===== config.mk =====
export PLATFORM = asap7
export DESIGN_NAME = ttt_core_scheduler
export DESIGN_NICKNAME = d
export VERILOG_FILES = /design/src/rtl/ttt_core_scheduler.sv
export SDC_FILE = /design/constraint.sdc
export NUM_CORES = 1
export LEC_CHECK = 0
export CORE_MARGIN = 0.5
export CORE_UTILIZATION = 60
export CORNER = BC
export CTS_BUF_LIST = BUFx16f_ASAP7_75t_R
export DETAILED_ROUTE_END_ITERATION = 10
export DONT_BUFFER_PORTS = 1
export PLACE_DENSITY = 0.78
export SLEW_MARGIN = 20
export SYNTH_ARGS = -nofsm -noshare
export SYNTH_HDL_FRONTEND = slang
export SYNTH_SLANG_ARGS = --single-unit

===== constraint.sdc =====
# times in ps, capacitances in fF
create_clock -name clock_fast -period 350 [get_ports clock_fast]
set_clock_uncertainty 5 [all_clocks]
set_input_delay 17.5 -clock clock_fast [delete_from_list [all_inputs] [get_ports clock_fast]]
set_output_delay 17.5 -clock clock_fast [all_outputs]
set_load 2 [all_outputs]

===== src/rtl/ttt_core_scheduler.sv =====
// ttt_core_scheduler
// Time-multiplexes one evaluation core over NUM_PROCESSORS processors. A tick
// starts a sweep over ids 0..NUM_PROCESSORS-1. Start/stop tokens returned by
// the core are captured into a one-deep valid/ready event register, which
// stalls the sweep while it is full. Between sweeps, single-cycle programming
// passes drive an instruction and data word to one processor.
// Build option: define TTT_SCHED_OVERRUN_CNT_EN to make overrun an 8-bit
// saturating count of ignored ticks; otherwise overrun[0] is a sticky flag.
module ttt_core_scheduler #(
   parameter int  NUM_PROCESSORS = 10,
   parameter int  PROG_WIDTH     = 8,
   localparam int ID_W           = (NUM_PROCESSORS > 1) ? $clog2(NUM_PROCESSORS) : 1
) (
   input  logic                  clock_fast,
   input  logic                  reset_n,
   input  logic                  tick,
   output logic [ID_W-1:0]       processor_id,
   output logic                  core_valid,
   input  logic [1:0]            token_startstop,
   output logic                  event_valid,
   input  logic                  event_ready,
   output logic [ID_W-1:0]       event_id,
   output logic [1:0]            event_type,
   input  logic                  prog_req,
   input  logic [ID_W-1:0]       prog_id,
   input  logic [2:0]            prog_instr,
   input  logic [PROG_WIDTH-1:0] prog_data_in,
   output logic                  prog_ack,
   output logic                  prog_err,
   output logic [2:0]            instruction,
   output logic [PROG_WIDTH-1:0] prog_data,
   output logic                  sweep_busy,
   output logic                  sweep_done,
   output logic [7:0]            overrun
);

   typedef enum logic [1:0] {
      IDLE  = 2'd0,
      SWEEP = 2'd1,
      PROG  = 2'd2
   } state_e;

   localparam logic [ID_W-1:0] LAST_ID = ID_W'(NUM_PROCESSORS - 1);

   state_e                state_q;
   logic [ID_W-1:0]       processor_id_q;
   logic [2:0]            instruction_q;
   logic [PROG_WIDTH-1:0] prog_data_q;
   logic                  prog_ack_q;
   logic                  prog_err_q;
   logic                  sweep_done_q;

   logic                  event_valid_q, event_valid_d;
   logic [ID_W-1:0]       event_id_q, event_id_d;
   logic [1:0]            event_type_q, event_type_d;
   logic [7:0]            overrun_q, overrun_d;

   logic                  core_valid_w;
   logic                  event_load;
   logic                  tick_overrun;
   logic                  prog_id_ok;

   // The core may evaluate only when the event register can take its result.
   assign core_valid_w = (state_q == SWEEP) && (!event_valid_q || event_ready);
   assign event_load   = core_valid_w && (token_startstop != 2'b00);
   assign tick_overrun = tick && (state_q != IDLE);
   assign prog_id_ok   = (32'(prog_id) < NUM_PROCESSORS);

   // Event register next state: a new load takes priority over a drain.
   always_comb begin
      // NOTE: every variable gets a default first, so no path can infer a latch.
      event_valid_d = event_valid_q;
      event_id_d    = event_id_q;
      event_type_d  = event_type_q;
      if (event_load) begin
         event_valid_d = 1'b1;
         event_id_d    = processor_id_q;
         event_type_d  = token_startstop;
      end else if (event_valid_q && event_ready) begin
         event_valid_d = 1'b0;
      end
   end

   // Overrun next state: saturating counter or sticky flag.
   always_comb begin
      overrun_d = overrun_q;
      if (tick_overrun) begin
`ifdef TTT_SCHED_OVERRUN_CNT_EN
         if (overrun_q != 8'hFF) overrun_d = overrun_q + 8'd1;
`else
         overrun_d = 8'h01;
`endif
      end
   end

   // Control FSM with registered outputs: sweep sequencing and programming passes.
   always_ff @(posedge clock_fast or negedge reset_n) begin
      if (!reset_n) begin
         state_q        <= IDLE;
         processor_id_q <= '0;
         instruction_q  <= 3'b000;
         prog_data_q    <= '0;
         prog_ack_q     <= 1'b0;
         prog_err_q     <= 1'b0;
         sweep_done_q   <= 1'b0;
      end else begin
         // NOTE: non-blocking assignments so every register samples pre-edge values.
         prog_ack_q    <= 1'b0;
         prog_err_q    <= 1'b0;
         sweep_done_q  <= 1'b0;
         instruction_q <= 3'b000;
         unique case (state_q)
            IDLE: begin
               if (tick) begin
                  state_q        <= SWEEP;
                  processor_id_q <= '0;
               end else if (prog_req) begin
                  state_q        <= PROG;
                  processor_id_q <= prog_id;
                  prog_data_q    <= prog_data_in;
                  instruction_q  <= prog_id_ok ? prog_instr : 3'b000;
                  prog_ack_q     <= 1'b1;
                  prog_err_q     <= !prog_id_ok;
               end
            end
            SWEEP: begin
               if (core_valid_w) begin
                  if (processor_id_q == LAST_ID) begin
                     state_q        <= IDLE;
                     processor_id_q <= '0;
                     sweep_done_q   <= 1'b1;
                  end else begin
                     processor_id_q <= processor_id_q + ID_W'(1);
                  end
               end
            end
            PROG: begin
               state_q        <= IDLE;
               processor_id_q <= '0;
            end
            default: begin
               state_q        <= IDLE;
               processor_id_q <= '0;
            end
         endcase
      end
   end

   // Event register and overrun state.
   always_ff @(posedge clock_fast or negedge reset_n) begin
      if (!reset_n) begin
         event_valid_q <= 1'b0;
         event_id_q    <= '0;
         event_type_q  <= 2'b00;
         overrun_q     <= 8'h00;
      end else begin
         event_valid_q <= event_valid_d;
         event_id_q    <= event_id_d;
         event_type_q  <= event_type_d;
         overrun_q     <= overrun_d;
      end
   end

   assign processor_id = processor_id_q;
   assign core_valid   = core_valid_w;
   assign event_valid  = event_valid_q;
   assign event_id     = event_id_q;
   assign event_type   = event_type_q;
   assign prog_ack     = prog_ack_q;
   assign prog_err     = prog_err_q;
   assign instruction  = instruction_q;
   assign prog_data    = prog_data_q;
   assign sweep_busy   = (state_q == SWEEP);
   assign sweep_done   = sweep_done_q;
   assign overrun      = overrun_q;

endmodule


==> results of run 1 <==
critical path, stage by stage, from the launching register on:
cell and delay (ps):
DFFASRHQNx1 70, AND4x2 63, OA211x2 25, BUFx2 13
power by group through the flow:
stage                     combinational, uW  clock (uW)  sequential, uW
after global routing                    256         124             227
after global placement                  210           0             224
after CTS                               245         122             224
after floorplan                         230           0             210
final                                   245         121             223
after detailed placement                212           0             225
cells in the mapped netlist, drive strengths merged:
cell type | instances | area (sq um)
AND2 | 3 | 0.262
AND3 | 4 | 0.350
AND4 | 3 | 0.350
AND5 | 1 | 0.117
AO21 | 11 | 1.06
AO22 | 3 | 0.408
AO221 | 2 | 0.306
AO222 | 1 | 0.175
AO32 | 2 | 0.233
AOI21 | 2 | 0.233
BUF | 14 | 1.41
DFFASRHQN | 28 | 10.6
INV | 31 | 1.52
NAND2 | 8 | 0.700
NOR2 | 10 | 0.875
OA21 | 7 | 0.714
OA211 | 5 | 0.583
OAI21 | 3 | 0.350
OR2 | 1 | 0.0875
OR3 | 2 | 0.175
OR4 | 2 | 0.204
TIEHI | 1 | 0.0437
TIELO | 1 | 0.0437
state kept, by name, summed over array words and instances, names as in the netlist:
register,flops
prog_ack,1
event_id,4
prog_data,8
event_type,2
instruction,3
event_valid,1
sweep_done,1
prog_err,1
state_q,2
processor_id,4
overrun,1
cell families (layout without fill, tap and decap cells):
kind of cell | count (synthesis) | count (layout) | synth area share [%]
flops | 28 | 28 | 51.0
simple gates | 34 | 34 | 15.0
buf+inv | 45 | 69 | 14.1
other cells | 2 | 35 | 0.420
compound gates | 36 | 36 | 19.5
how the worst max path moves through the flow:
stage                      from        endpoint  slack [ps]
detailed placement   state_q[1]     event_id[1]         170
CTS                  state_q[1]  instruction[2]         157
global route         state_q[1]  instruction[1]         150
finish               state_q[1]        prog_err         155
floorplan           event_valid     event_id[3]         194
global placement     state_q[1]     event_id[1]         172
cell type report:
class | count | area, sq um | area share [%]
clock inverter | 1 | 0.0583 | 0.228
tie | 35 | 1.53 | 5.99
sequential | 28 | 10.6 | 41.5
multi-input combinational | 70 | 7.19 | 28.1
timing repair buffer | 34 | 2.48 | 9.69
clock buffer | 3 | 0.962 | 3.76
inverter | 31 | 1.52 | 5.93
tap | 42 | 1.22 | 4.79
per-stage QoR:
stage	instance area, sq um	worst slack, ps	power (uW)
6_report	25.6	155	589
5_1_grt	25.6	150	607
4_1_cts	25.6	157	590
3_5_place_dp	22.1	170	437
3_3_place_gp	22.1	172	434
2_1_floorplan	22.3	194	440
repair_timing:
action / in CTS / in global routing
endpoints found under the hold margin: 48 / 0
endpoints found under the setup margin: 0 / 0
hold buffers: 34 / 0
per-layer routing:
layer,routed length [um],vias up
M7,0,-
M1,-,540
M6,0,0
M5,20,0
M3,168,132
M4,49,34
M2,110,732
==> impl_metrics.env, run 1 <==
export IMPL_fin_cells=244
export IMPL_routed_via_density=5.89
export IMPL_hold_end="instruction[2]"
export IMPL_overflow=0
export IMPL_layout_commonest_cell="BUFx2"
export IMPL_grt_busiest_layer="M2"
export IMPL_finish_utilization_pct=77.3
export IMPL_outcome="finished, violations left"
export IMPL_ctsResizeCount=0
export IMPL_die_w_um=6.89
export IMPL_postCtsSetupBuffers=0
export IMPL_use_m2_pct=21.9
export IMPL_netlist_instances=145
export IMPL_reg2reg_depth=3
export IMPL_seq_area_frac_synth_pct=51.0
export IMPL_reg2reg_setup_slack_ps=155
export IMPL_n_antenna_cell=0
export IMPL_rsz0062_at_grt="no"
export IMPL_finalWirelength_um=349
export IMPL_die_h_um=6.89
export IMPL_clk_pin_slew_ps=10
export IMPL_drtPass1Iterations=3
export IMPL_start_util_pct=63.0
export IMPL_timing_hold_violations_final=1
export IMPL_fill_cells=158
export IMPL_r2r_start="state_q[1]"
export IMPL_place_congestion=0.507
export IMPL_grt_max_degree=29
export IMPL_max_cap_violations=0
export IMPL_drtIter0Drc=40
export IMPL_peakVddDrop_mv=15.6
export IMPL_worst_hold_startpoint="prog_id[3]"
export IMPL_avgRoutedWirePerCell_um=1.43
export IMPL_drcViolationCount=0
export IMPL_ys_ff_latch=28
export IMPL_synth_area_sq_um=20.8
export IMPL_violations="hold timing"
export IMPL_drive_gt1_share_pct=35.6
export IMPL_start_kind="register"
export IMPL_cp_arrival_ps=206
export IMPL_ctsRootBufferMaster="BUFx16f"
export IMPL_hpwl_um=260
export IMPL_m4_usage_pct=4.77
export IMPL_synth_cell_type_count=32
export IMPL_dieArea_sq_um=47.5
export IMPL_total_leakage_power_uw=0.0114
export IMPL_period_minus_slack_ps=195
export IMPL_p_seq_share_pct=37.9
export IMPL_max_freq_ghz=5.14
export IMPL_track_usage_pct=9.62
export IMPL_insertion_delay_ps=29
export IMPL_clock_sinks=28
export IMPL_worst_setup_path_type="register to register"
export IMPL_p_per_area_nw_per_um2=23000
export IMPL_p_clk_share_pct=20.5
export IMPL_p_int_uw=380
export IMPL_power_frac_comb_pct=41.6
export IMPL_grt_pass1_vias=1380
export IMPL_hold_depth=3
export IMPL_cp_max_fo=21
export IMPL_setup_viol=0
export IMPL_clk_path_buf_depth=2
export IMPL_num_io_pins=57
export IMPL_cp_end_kind="register"
export IMPL_num_vias=1438
export IMPL_nets=225
export IMPL_worst_slew_pin_slew_ps=87.1
export IMPL_core_region_area_sq_um=33.1
export IMPL_p_sw_uw=209
export IMPL_syn_to_final_growth_pct=22.8
export IMPL_r2r_end="prog_err"
export IMPL_fin_setup_tns_ps=0
export IMPL_cp_required_ps=361
export IMPL_cts_buffers_inserted=3
export IMPL_cts_tree="built"
export IMPL_fin_hold_ws_ps=-0.0666
export IMPL_cts_htree_levels=1
export IMPL_switching_share_pct=35.4
export IMPL_hp_class="primary input to register"
export IMPL_io_buffers=0
export IMPL_gr_usage_m3_pct=17.7
export IMPL_finalMaxSlewViolations=0
export IMPL_syn_avg_cell_area_sq_um=0.144
export IMPL_relSlewSlack_pct=72.8
export IMPL_synth_warnings=1
export IMPL_grt_pass1_wl_um=595
export IMPL_dp_cells=206
export IMPL_period_share_pct=55.6
export IMPL_final_cell_mix="BUFx2, DFFASRHQNx1, TIEHIx1"
export IMPL_row_count=21
export IMPL_ant_nets=0
Power figures use the tool's default switching activity.
==> run 2, diff against run 1 <==
clock period = 190 ps   (was 350 ps; I/O delays follow)
==> run 2 against run 1 <==
Against the previous run:
- the run now ends clean
- final cell count is 6.1% higher
- sequential cell count stayed put
- core utilization up 3.7 points
- critical path type unchanged
- critical endpoint is now event_type[0]
- largest power group unchanged
==> impl_metrics.env, run 2 (synthesis results as in run 1) <==
export IMPL_use_m2_pct=22.8
export IMPL_start_kind="register"
export IMPL_cp_max_fo=9
export IMPL_drive_gt1_share_pct=40.1
export IMPL_relSlewSlack_pct=71.3
export IMPL_grt_max_degree=29
export IMPL_grt_pass1_wl_um=654
export IMPL_num_vias=1535
export IMPL_reg2reg_depth=5
export IMPL_outcome="finished clean"
export IMPL_nets=240
export IMPL_ctsRootBufferMaster="BUFx16f"
export IMPL_worst_setup_path_type="register to register"
export IMPL_drtIter0Drc=52
export IMPL_insertion_delay_ps=29
export IMPL_clk_path_buf_depth=2
export IMPL_row_count=21
export IMPL_finalWirelength_um=380
export IMPL_timing_critical_path_buf_inv=2
export IMPL_fin_setup_tns_ps=0
export IMPL_worst_slack_ps=12.4
export IMPL_num_io_pins=57
export IMPL_die_w_um=6.89
export IMPL_cp_arrival_ps=188
export IMPL_place_congestion=0.510
export IMPL_hpwl_um=274
export IMPL_timing_hold_violations_final=0
export IMPL_hp_class="primary input to asynchronous set/reset pin"
export IMPL_crit_family="compound AO/OA/AOI/OAI gates"
export IMPL_period_share_pct=93.5
export IMPL_start_util_pct=63.0
export IMPL_placed_cell_area_sq_um=22.5
export IMPL_cp_required_ps=201
export IMPL_worst_slew_pin_slew_ps=91.8
export IMPL_p_per_area_nw_per_um2=41300
export IMPL_finish_utilization_pct=81.0
export IMPL_cts_buffers_inserted=3
export IMPL_grt_busiest_layer="M2"
export IMPL_max_cap_violations=0
export IMPL_largest_register_ffs=8
export IMPL_worstPathCellList="BUFx3 -> OA211x2 -> AOI21x1 -> AO21x2 -> BUFx2"
export IMPL_clock_sinks=28
export IMPL_crit_cells=5
export IMPL_drcViolationCount=0
export IMPL_overflow=0
export IMPL_total_leakage_power_uw=0.0124
export IMPL_die_h_um=6.89
export IMPL_setup_viol=0
export IMPL_cp_end_kind="register"
export IMPL_grt_pass1_vias=1485
export IMPL_dp_cells=210
export IMPL_rsz0062_at_grt="no"
export IMPL_final_cell_mix="BUFx2, DFFASRHQNx1, TIEHIx1"
export IMPL_clk_pin_slew_ps=10
export IMPL_drtPass1Iterations=2
export IMPL_cts_htree_levels=1
export IMPL_max_freq_ghz=5.63
export IMPL_io_buffers=0
export IMPL_core_region_area_sq_um=33.1
export IMPL_cts_tree="built"
export IMPL_n_antenna_cell=0
export IMPL_gr_usage_m3_pct=20.6
export IMPL_cp_slowest_stage_delay_ps=56
export IMPL_period_minus_slack_ps=178
export IMPL_ant_nets=0
export IMPL_fin_cells=259
export IMPL_fill_cells=156
export IMPL_layout_commonest_cell="BUFx2"
export IMPL_track_usage_pct=10.5
export IMPL_final_cell_area_sq_um=26.8
export IMPL_pre_cts_ws_ps=23.2
export IMPL_routed_via_density=5.93
export IMPL_peakVddDrop_mv=32.9
export IMPL_finalMaxSlewViolations=0
export IMPL_syn_to_final_growth_pct=28.6
export IMPL_crit_slowest_cell="DFFASRHQNx1"
export IMPL_dieArea_sq_um=47.5
export IMPL_postCtsSetupBuffers=0
export IMPL_m4_usage_pct=3.99
export IMPL_avgRoutedWirePerCell_um=1.47
==> run 2: changes by cell type in the layout (fill, tap and decap cells not counted), sizes merged <==
cell / delta
BUF: +15
==> run 2: metal layers <==
metal | vias up | wire length [um]
M7 | - | 0
M4 | 34 | 47
M1 | 570 | -
M3 | 117 | 181
M2 | 814 | 128
M6 | 0 | 0
M5 | 0 | 22
==> run 2: worst paths after layout <==
path	slack, ps	endpoint	from
max	12	event_type[0]	state_q[1]
min	0.6	instruction[1]	reset_n
max reg2reg	12	event_type[0]	state_q[1]
min reg2reg	44	event_id[1]	event_id[1]
max in group asynchronous	160	sweep_done	reset_n
min in group clock_fast	1	state_q[1]	prog_req
==> run 2: worst reg2reg max path: cells and delay by family (launching register included) <==
family | cells | stage delay, ps
buf+inv | 2 | 39
compound gates | 3 | 65
flops | 1 | 56
==> run 2: layout make-up <==
cell class | instances | area [sq um] | share of cell area, %
sequential | 28 | 10.6 | 39.6
multi-input combinational | 70 | 7.19 | 26.8
timing repair buffer | 49 | 3.69 | 13.8
tie | 35 | 1.53 | 5.72
inverter | 31 | 1.52 | 5.66
tap | 42 | 1.22 | 4.57
clock buffer | 3 | 0.962 | 3.59
clock inverter | 1 | 0.0583 | 0.218
==> run 2: stage by stage <==
| step | hold slack (ps) | power, uW |
|---|---|---|
| detailed placement | -12.0 | 820 |
| global route | 1.30 | 1140 |
| CTS | 1.06 | 1110 |
| global placement | -12.0 | 812 |
| finish | 0.575 | 1110 |
| floorplan | -12.4 | 810 |
==> run 2: repair_timing <==
action	CTS	global route
hold buffers	45	0
gates resized for setup	0	0
hold endpoints to repair	51	0
==> run 2: power breakdown <==
group / switching (uW) / total, uW / internal [uW]
registers: 81.4 / 405 / 324
clock network: 77.5 / 224 / 146
logic: 234 / 478 / 243
total: 393 / 1110 / 713
==> run 3, diff against run 2 <==
GPL_TIMING_DRIVEN = 0   (was unset)
==> run 3 against run 2 <==
Against the previous run:
- die area is the same
- the flow now finishes with violations (hold timing)
- critical path depth up 2
- non-clock buffer count increased by 9
- clock-buffer cell count stayed put
- critical path type unchanged
- largest cell class unchanged
- register-to-register slack improved by 7 ps
- sequential cell count unchanged
- core utilization rose by 2.6 points
==> impl_metrics.env, run 3 (synthesis results as in run 1) <==
export IMPL_total_leakage_power_uw=0.0134
export IMPL_place_congestion=0.499
export IMPL_routed_via_density=5.98
export IMPL_period_share_pct=89.6
export IMPL_ant_nets=0
export IMPL_start_util_pct=63.0
export IMPL_peakVddDrop_mv=30.0
export IMPL_multiInputGateArea_sq_um=7.19
export IMPL_n_antenna_cell=0
export IMPL_violations="hold timing"
export IMPL_reg2reg_depth=7
export IMPL_drtIter0Drc=18
export IMPL_largest_register_ffs=8
export IMPL_clk_pin_slew_ps=12
export IMPL_start_kind="register"
export IMPL_avgRoutedWirePerCell_um=1.49
export IMPL_cp_arrival_ps=181
export IMPL_insertion_delay_ps=30
export IMPL_r2r_start="state_q[0]"
export IMPL_setup_viol=0
export IMPL_r2r_end="event_type[0]"
export IMPL_ctsResizeCount=0
export IMPL_seqCellArea_sq_um=10.6
export IMPL_cts_htree_levels=1
export IMPL_cts_tree="built"
export IMPL_worst_hold_startpoint="prog_data_in[7]"
export IMPL_reg2reg_setup_slack_ps=20
export IMPL_track_usage_pct=11.0
export IMPL_worst_slew_pin_slew_ps=88.9
export IMPL_worstPathCellList="BUFx6f -> INVx5 -> OA211x2 -> BUFx6f -> AOI21x1 -> AO21x2 -> BUFx2"
export IMPL_hpwl_um=267
export IMPL_period_minus_slack_ps=170
export IMPL_crit_slowest_cell="DFFASRHQNx1"
export IMPL_cp_slowest_stage_delay_ps=44
export IMPL_max_cap_violations=0
export IMPL_die_h_um=6.89
export IMPL_overflow=0
export IMPL_cp_end_kind="register"
export IMPL_die_w_um=6.89
export IMPL_cp_required_ps=201
export IMPL_drcViolationCount=0
export IMPL_grt_pass1_vias=1598
export IMPL_io_buffers=0
export IMPL_finalWirelength_um=398
export IMPL_layout_commonest_cell="BUFx2"
export IMPL_syn_to_final_growth_pct=32.8
export IMPL_rsz0062_at_grt="no"
export IMPL_hold_depth=3
export IMPL_path_common_cell="BUFx6f"
export IMPL_finish_utilization_pct=83.6
export IMPL_num_io_pins=57
export IMPL_drtPass1Iterations=2
export IMPL_m4_usage_pct=3.99
export IMPL_row_count=21
export IMPL_cp_max_fo=8
export IMPL_p_per_area_nw_per_um2=40900
export IMPL_finalMaxSlewViolations=0
export IMPL_cts_buffers_inserted=3
export IMPL_worst_setup_path_type="register to register"
export IMPL_dieArea_sq_um=47.5
export IMPL_timing_hold_violations_final=2
export IMPL_fill_cells=140
export IMPL_outcome="finished, violations left"
export IMPL_hp_class="primary input to register"
export IMPL_num_vias=1597
export IMPL_gr_usage_m3_pct=22.7
export IMPL_drive_gt1_share_pct=42.2
export IMPL_grt_pass1_wl_um=688
export IMPL_relSlewSlack_pct=72.2
export IMPL_nets=249
export IMPL_use_m2_pct=23.6
export IMPL_fin_hold_ws_ps=-1.53
export IMPL_clk_path_buf_depth=2
export IMPL_fin_setup_tns_ps=0
export IMPL_grt_busiest_layer="M2"
export IMPL_clock_sinks=28
export IMPL_final_cell_mix="BUFx2, DFFASRHQNx1, TIEHIx1"
export IMPL_grt_max_degree=29
export IMPL_ctsRootBufferMaster="BUFx16f"
export IMPL_hold_end="prog_data[7]"
export IMPL_max_freq_ghz=5.87
export IMPL_core_region_area_sq_um=33.1
==> run 3: routing by layer <==
layer  part of all wire, %  wire [um]  vias up
M1                       -          -      587
M2                      31        122      832
M3                      51        202      144
M4                      13         51       34
M5                     5.5         22        0
M6                       0          0        0
M7                       0          0        -
==> run 3: worst max path at each step <==
stage	slack, ps	from	depth (start not counted)	end
6_report	20	state_q[0]	7	event_type[0]
4_1_cts	24	state_q[0]	7	event_type[1]
5_1_grt	18	state_q[0]	7	event_type[0]
3_5_place_dp	27	event_valid	5	event_id[1]
3_3_place_gp	29	event_valid	5	event_id[1]
2_1_floorplan	34	event_valid	5	event_id[3]
==> run 3: cell type report <==
| class | count | share of cell area, % |
|---|---|---|
| Multi-Input combinational cell | 70 | 26.0 |
| Tap cell | 42 | 4.43 |
| Inverter | 31 | 5.48 |
| Sequential cell | 28 | 38.4 |
| Clock buffer | 3 | 3.48 |
| Tie cell | 35 | 5.54 |
| Timing Repair Buffer | 44 | 11.6 |
| Buffer | 14 | 5.11 |
==> run 3: per-stage QoR <==
stage	worst slack (ps)	cell area [sq um]	instances	total power (uW)
after floorplan	34.2	22.3	178	810
after global placement	29.1	23.5	220	841
after detailed placement	26.9	23.5	220	848
after CTS	24.1	27.6	266	1130
after global routing	17.6	27.7	267	1160
final	19.8	27.7	267	1130
==> run 3: what timing repair did <==
action | in CTS | in global routing
setup buffers | 0 | 0
endpoints found under the hold margin | 51 | 1
hold buffers | 43 | 1
endpoints found under the setup margin | 0 | 0
==> run 3: power by group <==
group	internal, uW	leakage, uW	switching, uW	total [uW]
logic	267	0.00920	254	521
clock network	145	0.000978	73.9	218
registers	324	0.00321	67.8	392
total	736	0.0134	395	1130
==> run 3: critical path, delay by kind of cell (launching register included) <==
kind	cells	cell delay, ps
AO/OA/AOI/OAI	3	50
buffers and inverters	4	53
flip-flops	1	44
